The PDK used here is ASAP7 with modified .lib files: the timing, capacitance and power values were changed, while the .lef, .gds and wire RC files are unchanged. All results below are for the modified .lib, and differ from what the original PDK gives.

File: config.mk
export PLATFORM = asap7
export DESIGN_NAME = seq_detector_param
export DESIGN_NICKNAME = d
export VERILOG_FILES = /design/src/rtl/seq_detector_param.sv
export SDC_FILE = /design/constraint.sdc
export NUM_CORES = 1
export LEC_CHECK = 0
export BUFFER_PORTS_ARGS = -buffer_cell BUFx2_ASAP7_75t_R
export CORE_MARGIN = 1
export CORE_UTILIZATION = 28
export CORNER = TC
export DETAILED_ROUTE_END_ITERATION = 10
export PLACE_DENSITY = 0.55
export SLEW_MARGIN = 10
export SYNTH_ARGS = -nofsm -noshare
export SYNTH_HDL_FRONTEND = slang
export SYNTH_SLANG_ARGS = --single-unit
export TC_NLDM_LIB_FILES = /design/modified/asap7sc7p5t_AO_RVT_TT_nldm_211120.lib /design/modified/asap7sc7p5t_INVBUF_RVT_TT_nldm_220122.lib /design/modified/asap7sc7p5t_OA_RVT_TT_nldm_211120.lib /design/modified/asap7sc7p5t_SIMPLE_RVT_TT_nldm_211120.lib /design/modified/asap7sc7p5t_SEQ_RVT_TT_nldm_220123.lib
File: constraint.sdc
# times in ps, capacitances in fF
create_clock -name clk -period 810 [get_ports clk]
set_input_delay 202.5 -clock clk [delete_from_list [all_inputs] [get_ports clk]]
set_output_delay 202.5 -clock clk [all_outputs]
set_load 2 [all_outputs]
File: src/rtl/seq_detector_param.sv
// Serial pattern detector with a runtime-loadable PAT_LEN-bit pattern, optional
// overlapping matches, a din_valid strobe and a saturating match counter.
module seq_detector_param #(
  parameter int PAT_LEN = 8,
  parameter int CNT_W   = 8
) (
  input  logic               clk,
  input  logic               rst,
  input  logic               din,
  input  logic               din_valid,
  input  logic [PAT_LEN-1:0] pat_in,
  input  logic               pat_load,
  input  logic               overlap_en,
  input  logic               cnt_clr,
  output logic               flag,
  output logic [CNT_W-1:0]   match_cnt,
  output logic               cnt_sat
);

  localparam int FILL_W = $clog2(PAT_LEN + 1);
  localparam logic [FILL_W-1:0] FILL_FULL = FILL_W'(PAT_LEN);
  localparam logic [CNT_W-1:0]  CNT_MAX   = '1;

  // Alternating 1010... with the MSB (oldest bit) set to 1.
  function automatic logic [PAT_LEN-1:0] reset_pattern();
    logic [PAT_LEN-1:0] p;
    for (int i = 0; i < PAT_LEN; i++) begin
      p[i] = ((i % 2) == ((PAT_LEN - 1) % 2));
    end
    return p;
  endfunction

  localparam logic [PAT_LEN-1:0] PAT_RESET = reset_pattern();

  typedef enum logic {
    SEARCH = 1'b0,
    ARMED  = 1'b1
  } state_e;

  state_e             state_q, state_d;
  logic [PAT_LEN-1:0] pat_q, pat_d;
  logic [PAT_LEN-1:0] hist_q, hist_d;
  logic [FILL_W-1:0]  fill_q, fill_d;
  logic               flag_q, flag_d;
  logic [CNT_W-1:0]   cnt_q, cnt_d;
  logic               sat_q, sat_d;

  logic [PAT_LEN-1:0] hist_shift;
  logic [FILL_W-1:0]  fill_inc;
  logic               match;

  assign hist_shift = {hist_q[PAT_LEN-2:0], din};
  assign fill_inc   = (state_q == ARMED) ? FILL_FULL : fill_q + FILL_W'(1);
  assign match      = din_valid && !pat_load && (fill_inc == FILL_FULL) &&
                      (hist_shift == pat_q);

  always_comb begin
    // NOTE: every signal gets a default first so no path leaves it unassigned,
    // which would otherwise infer a latch.
    state_d = state_q;
    pat_d   = pat_q;
    hist_d  = hist_q;
    fill_d  = fill_q;
    flag_d  = match;
    cnt_d   = cnt_q;
    sat_d   = sat_q;

    if (pat_load) begin
      pat_d   = pat_in;
      hist_d  = '0;
      fill_d  = '0;
      state_d = SEARCH;
    end else if (din_valid) begin
      hist_d = hist_shift;
      if (match && !overlap_en) begin
        // Non-overlapping: the next match must be built from fresh bits.
        fill_d  = '0;
        state_d = SEARCH;
      end else begin
        fill_d  = fill_inc;
        state_d = (fill_inc == FILL_FULL) ? ARMED : SEARCH;
      end
    end

    if (match && (cnt_q != CNT_MAX)) begin
      cnt_d = cnt_q + CNT_W'(1);
    end
    if (cnt_d == CNT_MAX) begin
      sat_d = 1'b1;
    end
    // Clear wins over a same-cycle increment; flag is unaffected.
    if (cnt_clr) begin
      cnt_d = '0;
      sat_d = 1'b0;
    end
  end

  // NOTE: sequential state uses non-blocking assignments so every register
  // samples the pre-edge values regardless of statement order.
  always_ff @(posedge clk or posedge rst) begin
    if (rst) begin
      state_q <= SEARCH;
      pat_q   <= PAT_RESET;
      hist_q  <= '0;
      fill_q  <= '0;
      flag_q  <= 1'b0;
      cnt_q   <= '0;
      sat_q   <= 1'b0;
    end else begin
      state_q <= state_d;
      pat_q   <= pat_d;
      hist_q  <= hist_d;
      fill_q  <= fill_d;
      flag_q  <= flag_d;
      cnt_q   <= cnt_d;
      sat_q   <= sat_d;
    end
  end

  assign flag      = flag_q;
  assign match_cnt = cnt_q;
  assign cnt_sat   = sat_q;

endmodule
File: asap7_excerpts/config.mk
# From asap7/config.mk (excerpt)
# The design's config.mk overrides what is set with ?=.
export DONT_USE_CELLS          = *x1p*_ASAP7* *xp*_ASAP7*
export DONT_USE_CELLS          += SDF* ICG*
export IO_PLACER_H             ?= M4
export IO_PLACER_V             ?= M5
export PLACE_DENSITY ?= 0.60
export MIN_ROUTING_LAYER       ?= M2
export MIN_CLK_ROUTING_LAYER   ?= M4
export MAX_ROUTING_LAYER       ?= M7
File: asap7_excerpts/tech.lef
# From asap7/lef/asap7_tech_1x_201209.lef (excerpt)
LAYER M1
  TYPE ROUTING ;
  DIRECTION VERTICAL ;
  PITCH 0.036 ;
  WIDTH 0.018 ;
END M1
LAYER M2
  TYPE ROUTING ;
  DIRECTION HORIZONTAL ;
  WIDTH 0.018 ;
  PITCH 0.045 0.036 ;
END M2
LAYER M3
  TYPE ROUTING ;
  DIRECTION VERTICAL ;
  PITCH 0.036 ;
  WIDTH 0.018 ;
END M3
LAYER M4
  TYPE ROUTING ;
  DIRECTION HORIZONTAL ;
  PITCH 0.048 ;
  WIDTH 0.024 ;
END M4
LAYER M5
  TYPE ROUTING ;
  DIRECTION VERTICAL ;
  PITCH 0.048 ;
  WIDTH 0.024 ;
END M5
LAYER M6
  TYPE ROUTING ;
  DIRECTION HORIZONTAL ;
  PITCH 0.064 ;
  WIDTH 0.032 ;
END M6
LAYER M7
  TYPE ROUTING ;
  DIRECTION VERTICAL ;
  PITCH 0.064 ;
  WIDTH 0.032 ;
  TYPE ROUTING ;
  DIRECTION VERTICAL ;
END M7
# From asap7/lef/asap7sc7p5t_28_R_1x_220121a.lef (excerpt)
SITE asap7sc7p5t
  CLASS CORE ;
  SIZE 0.054 BY 0.270 ;
END asap7sc7p5t
File: asap7_excerpts/setRC.tcl
# From asap7/setRC.tcl (excerpt)
# Resistance in kohm and capacitance in fF, per um of wire. Final timing uses extracted values instead.
set_layer_rc -layer M2 -resistance 4.62311E-02 -capacitance 1.84542E-01
set_layer_rc -layer M3 -resistance 3.63251E-02 -capacitance 1.53955E-01
set_layer_rc -layer M4 -resistance 2.03083E-02 -capacitance 1.89434E-01
set_layer_rc -layer M5 -resistance 1.93005E-02 -capacitance 1.71593E-01
set_layer_rc -layer M6 -resistance 1.18619E-02 -capacitance 1.76146E-01
set_layer_rc -layer M7 -resistance 1.25311E-02 -capacitance 1.47030E-01
set_wire_rc -signal -resistance 3.23151E-02 -capacitance 1.73323E-01
set_wire_rc -clock -resistance 5.13971E-02 -capacitance 1.44549E-01
File: asap7_excerpts/modified/cells.lib
/* modified .lib (not the original values) */
/* An excerpt, not the whole library; the values are the modified ones that the flow read. It holds,
   for a selection of cell families, the type with the most total area after synthesis of run 1. It
   also covers part of the worst setup path after synthesis of run 1. Some of that path's arcs have
   their delay table, with only the index points near the path's slews and loads. Where several
   tables fit an arc's edges, the slowest sets its delay; tables that set no delay on this path are
   left out. The other tables are samples, cut to their first index points. All files have the units
   and conditions of the first. Other cells, attributes and tables are omitted. */
/* /design/modified/asap7sc7p5t_AO_RVT_TT_nldm_211120.lib (modified) */
library (asap7sc7p5t_AO_RVT_TT_nldm_211120) {
  delay_model : table_lookup;
  capacitive_load_unit (1,ff);
  leakage_power_unit : "1pW";
  time_unit : "1ps";
  voltage_unit : "1V";
  input_threshold_pct_fall : 50;
  input_threshold_pct_rise : 50;
  nom_voltage : 0.7;
  output_threshold_pct_fall : 50;
  output_threshold_pct_rise : 50;
  slew_lower_threshold_pct_fall : 10;
  slew_lower_threshold_pct_rise : 10;
  slew_upper_threshold_pct_fall : 90;
  slew_upper_threshold_pct_rise : 90;
  lu_table_template (delay_template_7x7_x1) {
    variable_1 : input_net_transition;
    variable_2 : total_output_net_capacitance;
  }
  cell (AO31x2_ASAP7_75t_R) {
    area : 0.23328;
    leakage_power () {
      value : 177.774;
    }
    pin (Y) {
      direction : output;
      function : "(A1 * A2 * A3) + (B)";
      max_capacitance : 92.16;
    }
    pin (A1) {
      direction : input;
      capacitance : 0.797443;
    }
    pin (A2) {
      direction : input;
      capacitance : 0.742277;
    }
    pin (A3) {
      direction : input;
      capacitance : 0.734868;
    }
    pin (B) {
      direction : input;
      capacitance : 0.656478;
    }
  }
  cell (AO32x1_ASAP7_75t_R) {
    area : 0.11664;
    pin (Y) {
      direction : output;
      function : "(A1 * A2 * A3) + (B1 * B2)";
      max_capacitance : 46.08;
      timing () {
        related_pin : "A2";
        timing_sense : positive_unate;
        timing_type : combinational;
        when : "(A1 * A3 * B1 * !B2)";
        cell_rise (delay_template_7x7_x1) {
          index_1 ("5, 10");
          index_2 ("0.72, 1.44, 2.88");
          values ( \
            "14.1927, 16.56, 20.6543", \
            "14.9823, 17.3516, 21.4403" \
          );
        }
      }
    }
    pin (A1) {
      direction : input;
      capacitance : 0.361727;
    }
    pin (A2) {
      direction : input;
      capacitance : 0.300148;
    }
    pin (A3) {
      direction : input;
      capacitance : 0.335035;
    }
    pin (B1) {
      direction : input;
      capacitance : 0.318997;
    }
    pin (B2) {
      direction : input;
      capacitance : 0.288816;
    }
  }
}
/* /design/modified/asap7sc7p5t_INVBUF_RVT_TT_nldm_220122.lib (modified) */
library (asap7sc7p5t_INVBUF_RVT_TT_nldm_211120) {
  lu_table_template (delay_template_7x7_x1) {
    variable_1 : input_net_transition;
    variable_2 : total_output_net_capacitance;
  }
  cell (BUFx2_ASAP7_75t_R) {
    area : 0.0729;
    leakage_power () {
      value : 118.691;
    }
    pin (Y) {
      direction : output;
      function : "A";
      max_capacitance : 92.16;
    }
    pin (A) {
      direction : input;
      capacitance : 0.411395;
    }
  }
  cell (BUFx3_ASAP7_75t_R) {
    area : 0.08748;
    pin (Y) {
      direction : output;
      function : "A";
      max_capacitance : 92.16;
      timing () {
        related_pin : "A";
        timing_sense : positive_unate;
        timing_type : combinational;
        cell_rise (delay_template_7x7_x1) {
          index_1 ("5, 10");
          index_2 ("5.76, 11.52");
          values ( \
            "14.7161, 19.9929", \
            "15.8936, 21.1764" \
          );
        }
      }
    }
    pin (A) {
      direction : input;
      capacitance : 0.484784;
    }
  }
  cell (BUFx6f_ASAP7_75t_R) {
    area : 0.1458;
    pin (Y) {
      direction : output;
      function : "A";
      max_capacitance : 184.32;
      timing () {
        related_pin : "A";
        timing_sense : positive_unate;
        timing_type : combinational;
        cell_fall (delay_template_7x7_x1) {
          index_1 ("10, 20");
          index_2 ("2.88, 5.76, 11.52");
          values ( \
            "11.8495, 13.3573, 15.8814", \
            "14.2445, 15.7309, 18.2553" \
          );
        }
      }
    }
    pin (A) {
      direction : input;
      capacitance : 0.92621;
    }
  }
  cell (INVx1_ASAP7_75t_R) {
    area : 0.04374;
    leakage_power () {
      value : 49.624;
    }
    pin (Y) {
      direction : output;
      function : "!A";
      max_capacitance : 46.08;
    }
    pin (A) {
      direction : input;
      capacitance : 0.564134;
    }
  }
  cell (INVx2_ASAP7_75t_R) {
    area : 0.05832;
    pin (Y) {
      direction : output;
      function : "!A";
      max_capacitance : 92.16;
      timing () {
        related_pin : "A";
        timing_sense : negative_unate;
        timing_type : combinational;
        cell_fall (delay_template_7x7_x1) {
          index_1 ("10, 20");
          index_2 ("1.44, 2.88, 5.76");
          values ( \
            "6.35947, 8.56025, 12.623", \
            "8.34773, 11.2903, 15.7528" \
          );
        }
      }
    }
    pin (A) {
      direction : input;
      capacitance : 1.08546;
    }
  }
  cell (INVx4_ASAP7_75t_R) {
    area : 0.08748;
    pin (Y) {
      direction : output;
      function : "!A";
      max_capacitance : 184.32;
      timing () {
        related_pin : "A";
        timing_sense : negative_unate;
        timing_type : combinational;
        cell_rise (delay_template_7x7_x1) {
          index_1 ("5, 10, 20");
          index_2 ("2.88, 5.76");
          values ( \
            "5.70201, 8.25818", \
            "7.28319, 9.83326", \
            "9.69319, 13.0062" \
          );
        }
      }
    }
    pin (A) {
      direction : input;
      capacitance : 2.12617;
    }
  }
}
/* /design/modified/asap7sc7p5t_OA_RVT_TT_nldm_211120.lib (modified) */
library (asap7sc7p5t_OA_RVT_TT_nldm_211120) {
  lu_table_template (delay_template_7x7_x1) {
    variable_1 : input_net_transition;
    variable_2 : total_output_net_capacitance;
  }
  power_lut_template (power_template_7x7_x1) {
    variable_1 : input_transition_time;
    variable_2 : total_output_net_capacitance;
  }
  cell (OA21x2_ASAP7_75t_R) {
    area : 0.10206;
    leakage_power () {
      value : 190.27;
    }
    pin (Y) {
      direction : output;
      function : "(A1 * B) + (A2 * B)";
      max_capacitance : 92.16;
      timing () {
        related_pin : "A1";
        timing_sense : positive_unate;
        timing_type : combinational;
        cell_rise (delay_template_7x7_x1) {
          index_1 ("5, 10, 20");
          index_2 ("1.44, 2.88, 5.76");
          values ( \
            "13.6727, 16.0633, 20.2125", \
            "14.6585, 17.0475, 21.1916", \
            "16.8043, 19.157, 23.3084" \
          );
        }
      }
      internal_power () {
        related_pin : "B";
        when : "(!A1 * A2)";
        rise_power (power_template_7x7_x1) {
          index_1 ("5, 10");
          index_2 ("1.44, 2.88");
          values ( \
            "0.193944, 0.203316", \
            "0.189809, 0.198899" \
          );
        }
      }
    }
    pin (A1) {
      direction : input;
      capacitance : 0.510309;
    }
    pin (A2) {
      direction : input;
      capacitance : 0.5381;
    }
    pin (B) {
      direction : input;
      capacitance : 0.526842;
    }
  }
}
/* /design/modified/asap7sc7p5t_SIMPLE_RVT_TT_nldm_211120.lib (modified) */
library (asap7sc7p5t_SIMPLE_RVT_TT_nldm_211120) {
  lu_table_template (delay_template_7x7_x1) {
    variable_1 : input_net_transition;
    variable_2 : total_output_net_capacitance;
  }
  power_lut_template (power_template_7x7_x1) {
    variable_1 : input_transition_time;
    variable_2 : total_output_net_capacitance;
  }
  cell (AND3x1_ASAP7_75t_R) {
    area : 0.08748;
    leakage_power () {
      value : 127.965;
    }
    pin (Y) {
      direction : output;
      function : "(A * B * C)";
      max_capacitance : 46.08;
      timing () {
        related_pin : "C";
        timing_sense : positive_unate;
        timing_type : combinational;
        cell_rise (delay_template_7x7_x1) {
          index_1 ("5, 10");
          index_2 ("0.72, 1.44, 2.88");
          values ( \
            "22.8356, 26.5093, 32.8491", \
            "23.7987, 27.4662, 33.798" \
          );
        }
      }
    }
    pin (A) {
      direction : input;
      capacitance : 0.454111;
    }
    pin (B) {
      direction : input;
      capacitance : 0.425822;
    }
    pin (C) {
      direction : input;
      capacitance : 0.425263;
    }
  }
  cell (NAND2x1_ASAP7_75t_R) {
    area : 0.08748;
    leakage_power () {
      value : 119.519;
    }
    pin (Y) {
      direction : output;
      function : "(!A) + (!B)";
      max_capacitance : 46.08;
      timing () {
        related_pin : "A";
        timing_sense : negative_unate;
        timing_type : combinational;
        cell_rise (delay_template_7x7_x1) {
          index_1 ("5, 10, 20");
          index_2 ("0.72, 1.44, 2.88");
          values ( \
            "9.85825, 12.6742, 18.1667", \
            "11.4879, 14.3963, 19.8704", \
            "14.9632, 17.8168, 23.3587" \
          );
        }
      }
      internal_power () {
        related_pin : "B";
        rise_power (power_template_7x7_x1) {
          index_1 ("5, 10");
          index_2 ("0.72, 1.44, 2.88");
          values ( \
            "0.224918, 0.233865, 0.241112", \
            "0.21607, 0.22308, 0.231188" \
          );
        }
      }
    }
    pin (A) {
      direction : input;
      capacitance : 0.831754;
    }
    pin (B) {
      direction : input;
      capacitance : 0.831878;
    }
  }
  cell (NOR2x1_ASAP7_75t_R) {
    area : 0.08748;
    leakage_power () {
      value : 80.4215;
    }
    pin (Y) {
      direction : output;
      function : "(!A * !B)";
      max_capacitance : 46.08;
      timing () {
        related_pin : "A";
        timing_sense : negative_unate;
        timing_type : combinational;
        cell_rise (delay_template_7x7_x1) {
          index_1 ("5, 10");
          index_2 ("0.72, 1.44, 2.88");
          values ( \
            "7.50189, 9.76969, 14.2373", \
            "8.71725, 11.003, 15.4938" \
          );
        }
      }
    }
    pin (A) {
      direction : input;
      capacitance : 0.971319;
    }
    pin (B) {
      direction : input;
      capacitance : 0.986665;
    }
  }
  cell (OR4x1_ASAP7_75t_R) {
    area : 0.10206;
    leakage_power () {
      value : 63.9554;
    }
    pin (Y) {
      direction : output;
      function : "(A) + (B) + (C) + (D)";
      max_capacitance : 46.08;
    }
    pin (A) {
      direction : input;
      capacitance : 0.524634;
    }
    pin (B) {
      direction : input;
      capacitance : 0.485632;
    }
    pin (C) {
      direction : input;
      capacitance : 0.482044;
    }
    pin (D) {
      direction : input;
      capacitance : 0.499164;
    }
  }
  cell (OR5x1_ASAP7_75t_R) {
    area : 0.11664;
    pin (Y) {
      direction : output;
      function : "(A) + (B) + (C) + (D) + (E)";
      max_capacitance : 46.08;
      timing () {
        related_pin : "C";
        timing_sense : positive_unate;
        timing_type : combinational;
        cell_fall (delay_template_7x7_x1) {
          index_1 ("10, 20");
          index_2 ("0.72, 1.44");
          values ( \
            "39.2772, 43.3024", \
            "41.084, 45.1219" \
          );
        }
      }
    }
    pin (A) {
      direction : input;
      capacitance : 0.454662;
    }
    pin (B) {
      direction : input;
      capacitance : 0.413307;
    }
    pin (C) {
      direction : input;
      capacitance : 0.411845;
    }
    pin (D) {
      direction : input;
      capacitance : 0.4124;
    }
    pin (E) {
      direction : input;
      capacitance : 0.445231;
    }
  }
  cell (TIEHIx1_ASAP7_75t_R) {
    area : 0.04374;
    leakage_power () {
      value : 0.613783;
    }
    pin (H) {
      direction : output;
      function : "1";
    }
  }
  cell (XOR2x2_ASAP7_75t_R) {
    area : 0.16038;
    leakage_power () {
      value : 318.262;
    }
    pin (Y) {
      direction : output;
      function : "(A * !B) + (!A * B)";
      max_capacitance : 92.16;
      timing () {
        related_pin : "A";
        timing_sense : positive_unate;
        timing_type : combinational;
        when : "!B";
        cell_rise (delay_template_7x7_x1) {
          index_1 ("5, 10, 20");
          index_2 ("1.44, 2.88");
          values ( \
            "22.3974, 26.1959", \
            "23.5703, 27.3662", \
            "25.7451, 29.5233" \
          );
        }
      }
    }
    pin (A) {
      direction : input;
      capacitance : 0.764295;
    }
    pin (B) {
      direction : input;
      capacitance : 0.806786;
    }
  }
}
/* /design/modified/asap7sc7p5t_SEQ_RVT_TT_nldm_220123.lib (modified) */
library (asap7sc7p5t_SEQ_RVT_TT_nldm_220123) {
  lu_table_template (delay_template_7x7) {
    variable_1 : input_net_transition;
    variable_2 : total_output_net_capacitance;
  }
  power_lut_template (passive_power_template_7x1) {
    variable_1 : input_transition_time;
  }
  cell (DFFASRHQNx1_ASAP7_75t_R) {
    area : 0.37908;
    leakage_power () {
      value : 366.465;
    }
    pin (QN) {
      direction : output;
      function : "IQN";
      max_capacitance : 46.08;
      timing () {
        related_pin : "CLK";
        timing_sense : non_unate;
        timing_type : rising_edge;
        cell_rise (delay_template_7x7) {
          index_1 ("5, 10, 20");
          index_2 ("0.72, 1.44");
          values ( \
            "31.7973, 35.013", \
            "32.8666, 36.0813", \
            "34.947, 38.1723" \
          );
        }
      }
    }
    pin (CLK) {
      direction : input;
      capacitance : 0.416609;
      internal_power () {
        when : "(!D * !RESETN * !SETN * !QN)";
        rise_power (passive_power_template_7x1) {
          index_1 ("5, 10, 20");
          values ( \
            "0.293715, 0.290519, 0.285151" \
          );
        }
      }
    }
    pin (D) {
      direction : input;
      capacitance : 0.505511;
    }
    pin (RESETN) {
      direction : input;
      capacitance : 0.665811;
    }
    pin (SETN) {
      direction : input;
      capacitance : 0.971505;
    }
    ff (IQN,IQNN) {
      clear : "!SETN";
      clocked_on : "CLK";
      next_state : "!D";
      preset : "!RESETN";
    }
  }
}
# results with the modified .lib
* Use of the excerpt's cells after synthesis of run 1
** Cells by type
- DFFASRHQNx1 :: count 30, area of all instances 11.372 µm²
- NAND2x1 :: count 19, area of all instances 1.662 µm²
- OA21x2 :: count 16, area of all instances 1.633 µm²
- INVx1 :: count 24, area of all instances 1.050 µm²
- XOR2x2 :: count 6, area of all instances 0.962 µm²
- BUFx2 :: count 11, area of all instances 0.802 µm²
- AND3x1 :: count 9, area of all instances 0.787 µm²
- OR4x1 :: count 7, area of all instances 0.714 µm²
- NOR2x1 :: count 8, area of all instances 0.700 µm²
- AO31x2 :: count 2, area of all instances 0.467 µm²
- BUFx6f :: count 3, area of all instances 0.437 µm²
- OR5x1 :: count 3, area of all instances 0.350 µm²
- AO32x1 :: count 1, area of all instances 0.117 µm²
- BUFx3 :: count 1, area of all instances 0.087 µm²
- INVx4 :: count 1, area of all instances 0.087 µm²
- INVx2 :: count 1, area of all instances 0.058 µm²
- TIEHIx1 :: count 1, area of all instances 0.044 µm²
- other types (13) :: count 30, area of all instances 3.470 µm²
- total :: count 173, area of all instances 24.801 µm²

* Slew, load and delay along the worst setup path after synthesis of run 1
Ideal clock, no wire load.
** Start of the path
- Path kind :: input to register
- Arrival at the input port :: 202.5 ps
** Arcs
- BUFx3 :: timing arc A -> Y, edge in and out rise -> rise, input slew 0.0 ps, load capacitance 6.07 fF, arc delay 13.8 ps
- INVx2 :: timing arc A -> Y, edge in and out rise -> fall, input slew 14.7 ps, load capacitance 5.22 fF, arc delay 13.3 ps
- OR4x1 :: timing arc A -> Y, edge in and out fall -> fall, input slew 17.4 ps, load capacitance 0.41 fF, arc delay 28.9 ps
- OR5x1 :: timing arc C -> Y, edge in and out fall -> fall, input slew 10.5 ps, load capacitance 0.93 fF, arc delay 40.5 ps
- BUFx6f :: timing arc A -> Y, edge in and out fall -> fall, input slew 15.8 ps, load capacitance 6.46 fF, arc delay 15.0 ps
- INVx4 :: timing arc A -> Y, edge in and out fall -> rise, input slew 8.1 ps, load capacitance 2.08 fF, arc delay 6.0 ps
- AO31x2 :: timing arc A2 -> Y, edge in and out rise -> rise, input slew 6.2 ps, load capacitance 0.43 fF, arc delay 11.8 ps
- AND3x1 :: timing arc C -> Y, edge in and out rise -> rise, input slew 6.0 ps, load capacitance 0.93 fF, arc delay 24.1 ps
- BUFx6f :: timing arc A -> Y, edge in and out rise -> rise, input slew 14.7 ps, load capacitance 0.81 fF, arc delay 10.9 ps
- AO32x1 :: timing arc A2 -> Y, edge in and out rise -> rise, input slew 3.9 ps, load capacitance 0.93 fF, arc delay 14.7 ps
- BUFx6f :: timing arc A -> Y, edge in and out rise -> rise, input slew 10.1 ps, load capacitance 0.51 fF, arc delay 9.7 ps
** End of the path
- Data arrival time :: 391.2 ps
- Data required time :: 798.9 ps
- Path slack :: 407.7 ps

# results with the modified .lib
==> results of run 1 <==
cell type report:
cell class                 count  area [um^2]  share of cell area
sequential                    30         11.4               0.391
tap                           68         1.98              0.0681
multi-input combinational    101         10.9               0.373
clock buffer                   7        0.583              0.0200
timing repair buffer          24         1.75              0.0601
inverter                      26         1.20              0.0411
clock inverter                 1       0.0583             0.00200
tie                           30         1.31              0.0451
metal layers:
layer,vias to the layer above,part of all wire,global-route usage,wire length (um)
M1,620,-,-,-
M2,866,0.44,0.0955,179
M3,54,0.46,0.0766,189
M4,16,0.063,0.0183,26
M5,0,0.039,0.0171,16
M6,0,0,0,0
M7,-,0,0,0
worst paths after layout:
path	start	endpoint	slack [ps]	cells after the start
worst max-delay path	din_valid	match_cnt[5]	390	7
worst min register to register	match_cnt[7]	match_cnt[7]	40	1
max in group asynchronous	rst	pat_q[1]	518	2
worst max register to register	hist_q[5]	match_cnt[5]	536	6
worst min-delay path	match_cnt[7]	match_cnt[7]	40	1
min in group asynchronous	rst	match_cnt[7]	231	2
metrics by stage:
stage	utilization	instances
after floorplan	-	202
after global placement	0.332	279
after detailed placement	0.332	279
after CTS	0.340	287
after global routing	0.340	287
final	0.340	287
registers in the layout, summed over array words and instances (netlist names):
signal,flops
match_cnt,8
pat_q,8
hist_q,7
fill_q,4
cnt_sat,1
flag,1
state_q,1
worst reg2reg max path: stages, from the launching register on:
cell	delay (ps)
DFFASRHQNx1	46
XOR2x1	31
OR4x1	34
OR5x1	68
OR3x1	39
XNOR2x2	30
AND2x4	17
cells by family after synthesis:
group                  count (synthesis)
buffers and inverters                 41
flip-flops                            30
other                                  1
AND/OR/NAND/NOR                       59
AO/OA/AOI/OAI                         32
XOR/XNOR                              10
power breakdown:
part           switching, W  leakage [nW]  internal (W)
clock network     0.0000138         0.569     0.0000137
registers        0.00000182          5.99     0.0000343
logic            0.00000569          14.2    0.00000642
cells in the final DEF (no fill, tap or decap), drive strengths merged:
master	count
OR3	6
AO22	1
AO21	2
AOI21	1
OR5	3
NAND2	19
OR2	2
OR4	7
XOR2	7
OA21	16
NOR2	8
AO31	2
AND5	1
DFFASRHQN	30
AND3	9
TIEHI	30
AO32	1
INV	27
XNOR2	3
OA31	1
BUF	31
AND2	4
OA211	8
==> flow_summary.ini, run 1 <==
[synth]
synthArstFlopShare = 1.00
synth.area.top_cells = DFFASRHQNx1, NAND2x1, OA21x2
yosysTopAreaCell = DFFASRHQNx1
synth-compound-area-share = 0.153
synthTopCellsByCount = DFFASRHQNx1, INVx1, NAND2x1, OA21x2, BUFx2
yosys.area.top_type_share = 0.459
synth_most_common_cell = DFFASRHQNx1
post_synth_num_cell_types = 30
yosys_warnings = 1
synthCells = 173
yosys_register_bits = 30
syn_avg_cell_area_um2 = 0.143
synth_area_um2 = 24.8
synth_comb_area_leader = simple AND/OR/NAND/NOR gates
ys_seq_area_frac = 0.459
ys.flop_type = DFFASRHQNx1
synth-xor-area-share = 0.0658
yosys.area_share.adder = 0
synthSimpleGateAreaFrac = 0.219

[critical_path]
path_cells = BUFx2, INVx2, OR4x1, OR5x1, OR3x1, XNOR2x2, AND2x4
path_class = in -> reg
cp_num_buf_inv = 2
critical_path.slowest_cell = OR5x1
crit_family = simple AND/OR/NAND/NOR gates
arrival_ps = 440
cp-start-kind = input port
crit_path_end_kind = register
critPathRequiredTime_ps = 830
critPathMaxStageDelay_ps = 66
cp_max_fo = 18

[timing]
fin_crit_sh = 0.518
hold_viol = 0
finalSetupViolCount = 0
setup_slack_ps = 390
max_freq_mhz = 2380
slew_headroom = 0.343
worst_pin_slew_ps = 210
skew_ps = 2.42
min_period_ps = 420
rsz0062_at_grt = no
slew_violations = 0
setup_tns_ps = 0
holdWs_ps = 40.3

[clock_tree]
cts_buffers = 5
path_clk_slew_ps = 19
cts_setup_buffers = 0
htreeDepth = 2
cts_buffer_depth = 2
clk_latency_ps = 31
root_buffer = BUFx2
cts_hold_buf = 0
cts_sinks = 30
cts_resized = 0
cts_tree = done

[grt]
grt_start_max_net_pins = 31
grt_overflow = 0
grt_pass1_vias = 1525
grt_usage = 0.0421
grt_pass1_wl_um = 706

[run]
cap_violations = 0

[power_and_ir_drop]
power.leakage_nw = 20.7
power-per-cell-area_nw_per_um2 = 2600
irDropWorstVdd_v = 0.000485
finalPower_w = 0.0000758

[floorplanning]
dieWidth_um = 11.4
dieArea_um2 = 130
core_area_um2 = 85.8
num_rows = 34
initial_utilization = 0.289
die_height_um = 11.4
io_pins = 25

[final_layout]
fin_nets = 233
drive_gt1_frac = 0.342
n_fill_cell = 434
design_area_um2 = 29.1
areaGrowthSynthToFinish_pct = 17.4
n_antenna_cell = 0

[routing]
drt_iter0_drc = 57
wl_per_cell_um = 1.43
vias = 1556
drc = 0
totalWireLength_um = 410
final_antenna_net_count = 0
dr.pass1.iters = 2
viasPerCell = 5.42

[status]
outcome = completed

[placed_design]
place_congestion = 0.489
hpwl_um = 308
placed_area_um2 = 28.5
numPortBuffers = 24
pre_cts_slack_ps = 361

[worst_hold_path]
min_path_type = reg -> reg
No activity file was read; power rests on OpenSTA's default activity.
==> run 2: changes to the inputs <==
ABC_AREA = 1   (was default)
PLACE_DENSITY = 0.54   (was 0.55)
clock period = 420 ps   (was 810 ps; I/O delays follow)
# results with the modified .lib
==> run 2 against run 1 <==
Count of clock-buffer cells in the layout did not move. Clock skew rose by 0.29 ps. Sequential cell count did not move. Design area rose by 18%. Area after synthesis rose by 24%. Critical endpoint is now cnt_sat. First-iteration DRC count fell by 65%. Highest routed layer unchanged. Wire length rose by 22%. Via count rose by 19%.
==> flow_summary.ini, run 2 <==
[final_layout]
n_antenna_cell = 0
fin_nets = 283
drive_gt1_frac = 0.190
n_fill_cell = 536
fin_util = 0.322
final_common_cell = INVx1
areaGrowthSynthToFinish_pct = 12.1
layout_common_cells = INVx1, NOR2x1, DFFASRHQNx1, TIEHIx1, BUFx2

[critical_path]
arrival_ps = 270
critPathRequiredTime_ps = 439
r2r-end = cnt_sat
crit_path_end_kind = register
path_cells = BUFx2, INVx2, NAND2x1, INVx2, OAI21x1, NOR3x1, AOI21x1, AOI21x1, OAI21x1, NOR2x1, AOI21x1, NOR2x2
critPathMaxStageDelay_ps = 27
worst_r2r_path_depth = 9
cp_max_fo = 19
ff2ff_setup_slack_ps = 196
cp-start-kind = input port
path_class = in -> reg
cp_common_cell = AOI21x1
critical_path.slowest_cell = NOR3x1
r2r-start = match_cnt[1]

[timing]
skew_ps = 2.71
fin_crit_sh = 0.597
max_freq_mhz = 3990
min_period_ps = 251
setup_tns_ps = 0
hold_viol = 0
worst_pin_slew_ps = 134
finalSetupViolCount = 0
rsz0062_at_grt = no
slew_violations = 0
slew_headroom = 0.583
setup_slack_ps = 169

[routing]
wl_per_cell_um = 1.45
dr.pass1.iters = 2
totalWireLength_um = 500
final_antenna_net_count = 0
vias = 1854
viasPerCell = 5.37
drt_iter0_drc = 20
drc = 0

[clock_tree]
cts_setup_buffers = 0
cts_hold_buf = 0
path_clk_slew_ps = 18
cts_resized = 0
htreeDepth = 2
cts_sinks = 30
cts_tree = done
clk_latency_ps = 31
cts_buffers = 5
root_buffer = BUFx2
cts_buffer_depth = 2

[status]
outcome = completed

[placed_design]
hpwl_um = 411
place_congestion = 0.525
numPortBuffers = 24
pre_cts_slack_ps = 139

[synth]
yosys_warnings = 1
synth_area_um2 = 30.7
synthSimpleGateAreaFrac = 0.188
syn_avg_cell_area_um2 = 0.131
yosys.area.top_type_share = 0.370
synthArstFlopShare = 1.00
synth.area.top_cells = DFFASRHQNx1, NOR2x1, AOI21x1
synth-compound-area-share = 0.263
post_synth_num_cell_types = 28
synthCells = 234
yosys.area_share.adder = 0
ys.flop_type = DFFASRHQNx1
synth-xor-area-share = 0.0427
synth_most_common_cell = INVx1
yosys_register_bits = 30
synth_comb_area_leader = compound AO/OA/AOI/OAI gates
yosysTopAreaCell = DFFASRHQNx1
synthTopCellsByCount = INVx1, NOR2x1, DFFASRHQNx1, BUFx2, AOI21x1
ys_seq_area_frac = 0.370

[floorplanning]
dieWidth_um = 12.5
core_area_um2 = 107
num_rows = 38
initial_utilization = 0.288
dieArea_um2 = 156
die_height_um = 12.5
io_pins = 25

[grt]
grt_start_max_net_pins = 20
m4_usage = 0.0173
grtUsagem3 = 0.0825
m2_usage = 0.101
grt_pass1_wl_um = 857
grt_usage = 0.0430
grt_overflow = 0
grt_pass1_vias = 1830
gr-max-usage-layer = M2

[power_and_ir_drop]
power-per-cell-area_nw_per_um2 = 4630
finalPower_w = 0.000159
power.leakage_nw = 21.8
irDropWorstVdd_v = 0.00103

[worst_hold_path]
min_to = fill_q[0]
min_path_type = reg -> reg
hp-start = fill_q[0]
whs_path_depth = 1

[run]
cap_violations = 0
## run 2: changes by cell type in the layout (fill, tap and decap cells not counted), sizes merged, moves of 6 or more
cell    previous run  this run
OR4                7         0
AOI21              1        18
NOR2               8        36
AOI211             0         6
AND3               9         2
AO22               1         7
OR3                6         0
INV               27        43
OAI21              0        10
OA21              16         3
OA211              8         0
AOI22              0         7
AO21               2        11
## run 2: cell type report
class | count | area, um^2 | share of cell area
repair buffers | 25 | 1.84 | 0.0533
tie cells | 30 | 1.31 | 0.0381
flip-flops and latches | 30 | 11.4 | 0.330
clock inverters | 1 | 0.0583 | 0.00169
inverters | 42 | 1.91 | 0.0554
clock buffers | 7 | 0.583 | 0.0169
well taps | 76 | 2.22 | 0.0643
multi-input cells | 134 | 15.2 | 0.440
## run 2: kinds of logic after synthesis
logic type / after synthesis
flip-flops: 30
other: 1
XOR/XNOR: 8
AND/OR/NAND/NOR: 60
AO/OA/AOI/OAI: 66
buffers and inverters: 69
## run 2: metrics by stage
step,area (um^2),hold WS [ps],instances
finish,34.5,37.2,345
global placement,33.8,37.9,337
global route,34.5,38.8,345
floorplan,32.0,36.7,263
CTS,34.5,37.6,345
detailed placement,33.8,38.1,337
## run 2: metal layers
layer	vias to the layer above	routed length [um]
M3	49	236
M2	1029	218
M5	0	10
M4	10	34
M7	-	0
M6	0	0
M1	766	-
## run 2: critical path, delay by kind of cell
family / cells / cell delay [ps]
simple gates: 4 / 53
buf+inv: 3 / 56
compound gates: 5 / 51
## run 2: how the worst max path moves through the flow
stage | slack [ps] | to | cells after the start | start
floorplan | 177 | cnt_sat | 12 | pat_load
global placement | 143 | cnt_sat | 12 | pat_load
detailed placement | 139 | cnt_sat | 12 | pat_load
CTS | 170 | cnt_sat | 12 | pat_load
global route | 162 | cnt_sat | 12 | pat_load
finish | 169 | cnt_sat | 12 | pat_load
## run 2: power breakdown
part,leakage [nW],switching (W),internal (W)
registers,5.78,0.00000651,0.0000673
logic,15.4,0.0000190,0.0000134
clock network,0.569,0.0000266,0.0000265
total,21.8,0.0000522,0.000107
==> run 3: changes to the inputs <==
ABC_AREA = 0   (was 1)
PLACE_DENSITY = 0.56   (was 0.54)
clock period = 220 ps   (was 420 ps; I/O delays follow)
# results with the modified .lib
==> run 3 against run 2 <==
Sequential power increased by 78%. Count of clock-buffer cells in the layout unchanged. The flow now finishes with violations (setup timing). Register-to-register slack got worse by 210 ps. Largest cell class is now sequential cells. Highest routed layer unchanged.
==> flow_summary.ini, run 3 (synthesized netlist as in run 1, its figures left out) <==
[clock_tree]
cts_tree = done
cts_sinks = 30
path_clk_slew_ps = 18
cts_buffer_depth = 2
clk_latency_ps = 30
root_buffer = BUFx2
htreeDepth = 2
cts_buffers = 5

[power_and_ir_drop]
power.leakage_nw = 25.9
irDropWorstVdd_v = 0.00276
power-per-cell-area_nw_per_um2 = 8980

[floorplanning]
core_area_um2 = 85.8
num_rows = 34
die_height_um = 11.4
dieWidth_um = 11.4
dieArea_um2 = 130
initial_utilization = 0.289
io_pins = 25

[routing]
totalWireLength_um = 452
viasPerCell = 5.46
wl_m2_um = 183
drc = 0
drt_iter0_drc = 30
top_layer = M5
wl_m3_um = 210
final_antenna_net_count = 0
dr.pass1.iters = 3
wl_m4_um = 37
vias = 1775
wl_per_cell_um = 1.39

[timing]
setup_slack_ps = -17.3
finalSetupViolCount = 6
setup_tns_ps = -75.3
rsz0062_at_grt = yes
min_period_ps = 237
slew_headroom = 0.860
fin_crit_sh = 1.08
max_freq_mhz = 4210
hold_viol = 0
slew_violations = 0
worst_pin_slew_ps = 44.9
skew_ps = 2.76

[placed_design]
numPortBuffers = 24
hpwl_um = 348
dp.cells = 311
place_congestion = 0.501

[grt]
grt_overflow = 0
grt_pass1_wl_um = 772
grt_pass1_vias = 1658
grt_start_max_net_pins = 20
grt_usage = 0.0454

[critical_path]
cp_max_fo = 3
worst_r2r_path_depth = 8
crit_path_end_kind = register
cp-start-kind = register
critPathRequiredTime_ps = 240
path_class = reg -> reg
arrival_ps = 257
path_cells = XOR2x2, OR4x1, OR5x1, BUFx3, INVx4, NAND2x2, XNOR2x2, AND2x2
ff2ff_setup_slack_ps = -17
critical_path.slowest_cell = OR5x1
critPathMaxStageDelay_ps = 47

[status]
violations = setup timing
outcome = finished with violations

[final_layout]
layout_common_cells = BUFx3, DFFASRHQNx1, TIEHIx1, BUFx2, INVx1
drive_gt1_frac = 0.447
final_common_cell = BUFx3
fin_util = 0.380
areaGrowthSynthToFinish_pct = 31.5
n_antenna_cell = 0
fin_nets = 272
final_cells = 325

[worst_hold_path]
min_path_type = in -> reg
whs_path_depth = 2

[run]
cap_violations = 0
-- run 3: changes by cell type in the layout (fill, tap and decap cells not counted), sizes merged, moves of 10 or more --
cell / before / now
AOI21: 18 / 1
BUF: 32 / 70
INV: 43 / 26
NOR2: 36 / 8
OA21: 3 / 16
OAI21: 10 / 0
-- run 3: area by class of cell --
cell class	count	area (um^2)
inverter	26	1.24
timing repair buffer	63	5.16
fill	446	53.1
multi-input combinational	101	11.0
tap	68	1.98
sequential	30	11.4
clock buffer	7	0.569
tie	30	1.31
-- run 3: routing by layer --
metal  up-vias  GRT usage
M7           -          0
M6           0          0
M5           0     0.0199
M4          17     0.0183
M3          76     0.0825
M2         986      0.103
M1         696          -
-- run 3: per-stage QoR --
step           hold slack [ps]  power, W  worst slack, ps  area (um^2)
5_1_grt                   26.3  0.000305            -23.3         32.6
3_5_place_dp              42.4  0.000196            -42.1         31.3
6_report                  28.8  0.000293            -17.3         32.6
3_3_place_gp              42.9  0.000196            -39.3         31.3
4_1_cts                   28.1  0.000293            -17.6         32.3
2_1_floorplan             38.5  0.000176            -25.1         26.1
-- run 3: final timing paths --
check                          start      endpoint
setup reg to reg           hist_q[1]  match_cnt[3]
setup / recovery           hist_q[1]  match_cnt[3]
hold / removal               cnt_clr  match_cnt[7]
min in group asynchronous        rst     fill_q[3]
max in group asynchronous        rst      pat_q[5]
hold reg to reg              cnt_sat       cnt_sat
-- run 3: where the power goes --
part / total, W / leakage, nW / switching (W) / internal, W
Sequential: 0.000131 / 5.99 / 0.00000466 / 0.000127
Clock: 0.0000955 / 0.504 / 0.0000461 / 0.0000494
Combinational: 0.0000660 / 19.4 / 0.0000260 / 0.0000400
-- run 3: what timing repair did --
item                       in CTS  in global routing
gates resized for setup         2                  0
hold buffers                    0                  0
pin swaps                      10                  2
cloned                          0                  0
hold endpoints to repair        0                  0
setup buffers                   3                  5
setup endpoints to repair       6                  9
-- run 3: critical path: cells and delay by family (launching register included) --
family,cells,cell delay [ps]
AND/OR/NAND/NOR,4,105
flip-flops,1,38
XOR/XNOR,2,58
buffers and inverters,2,24
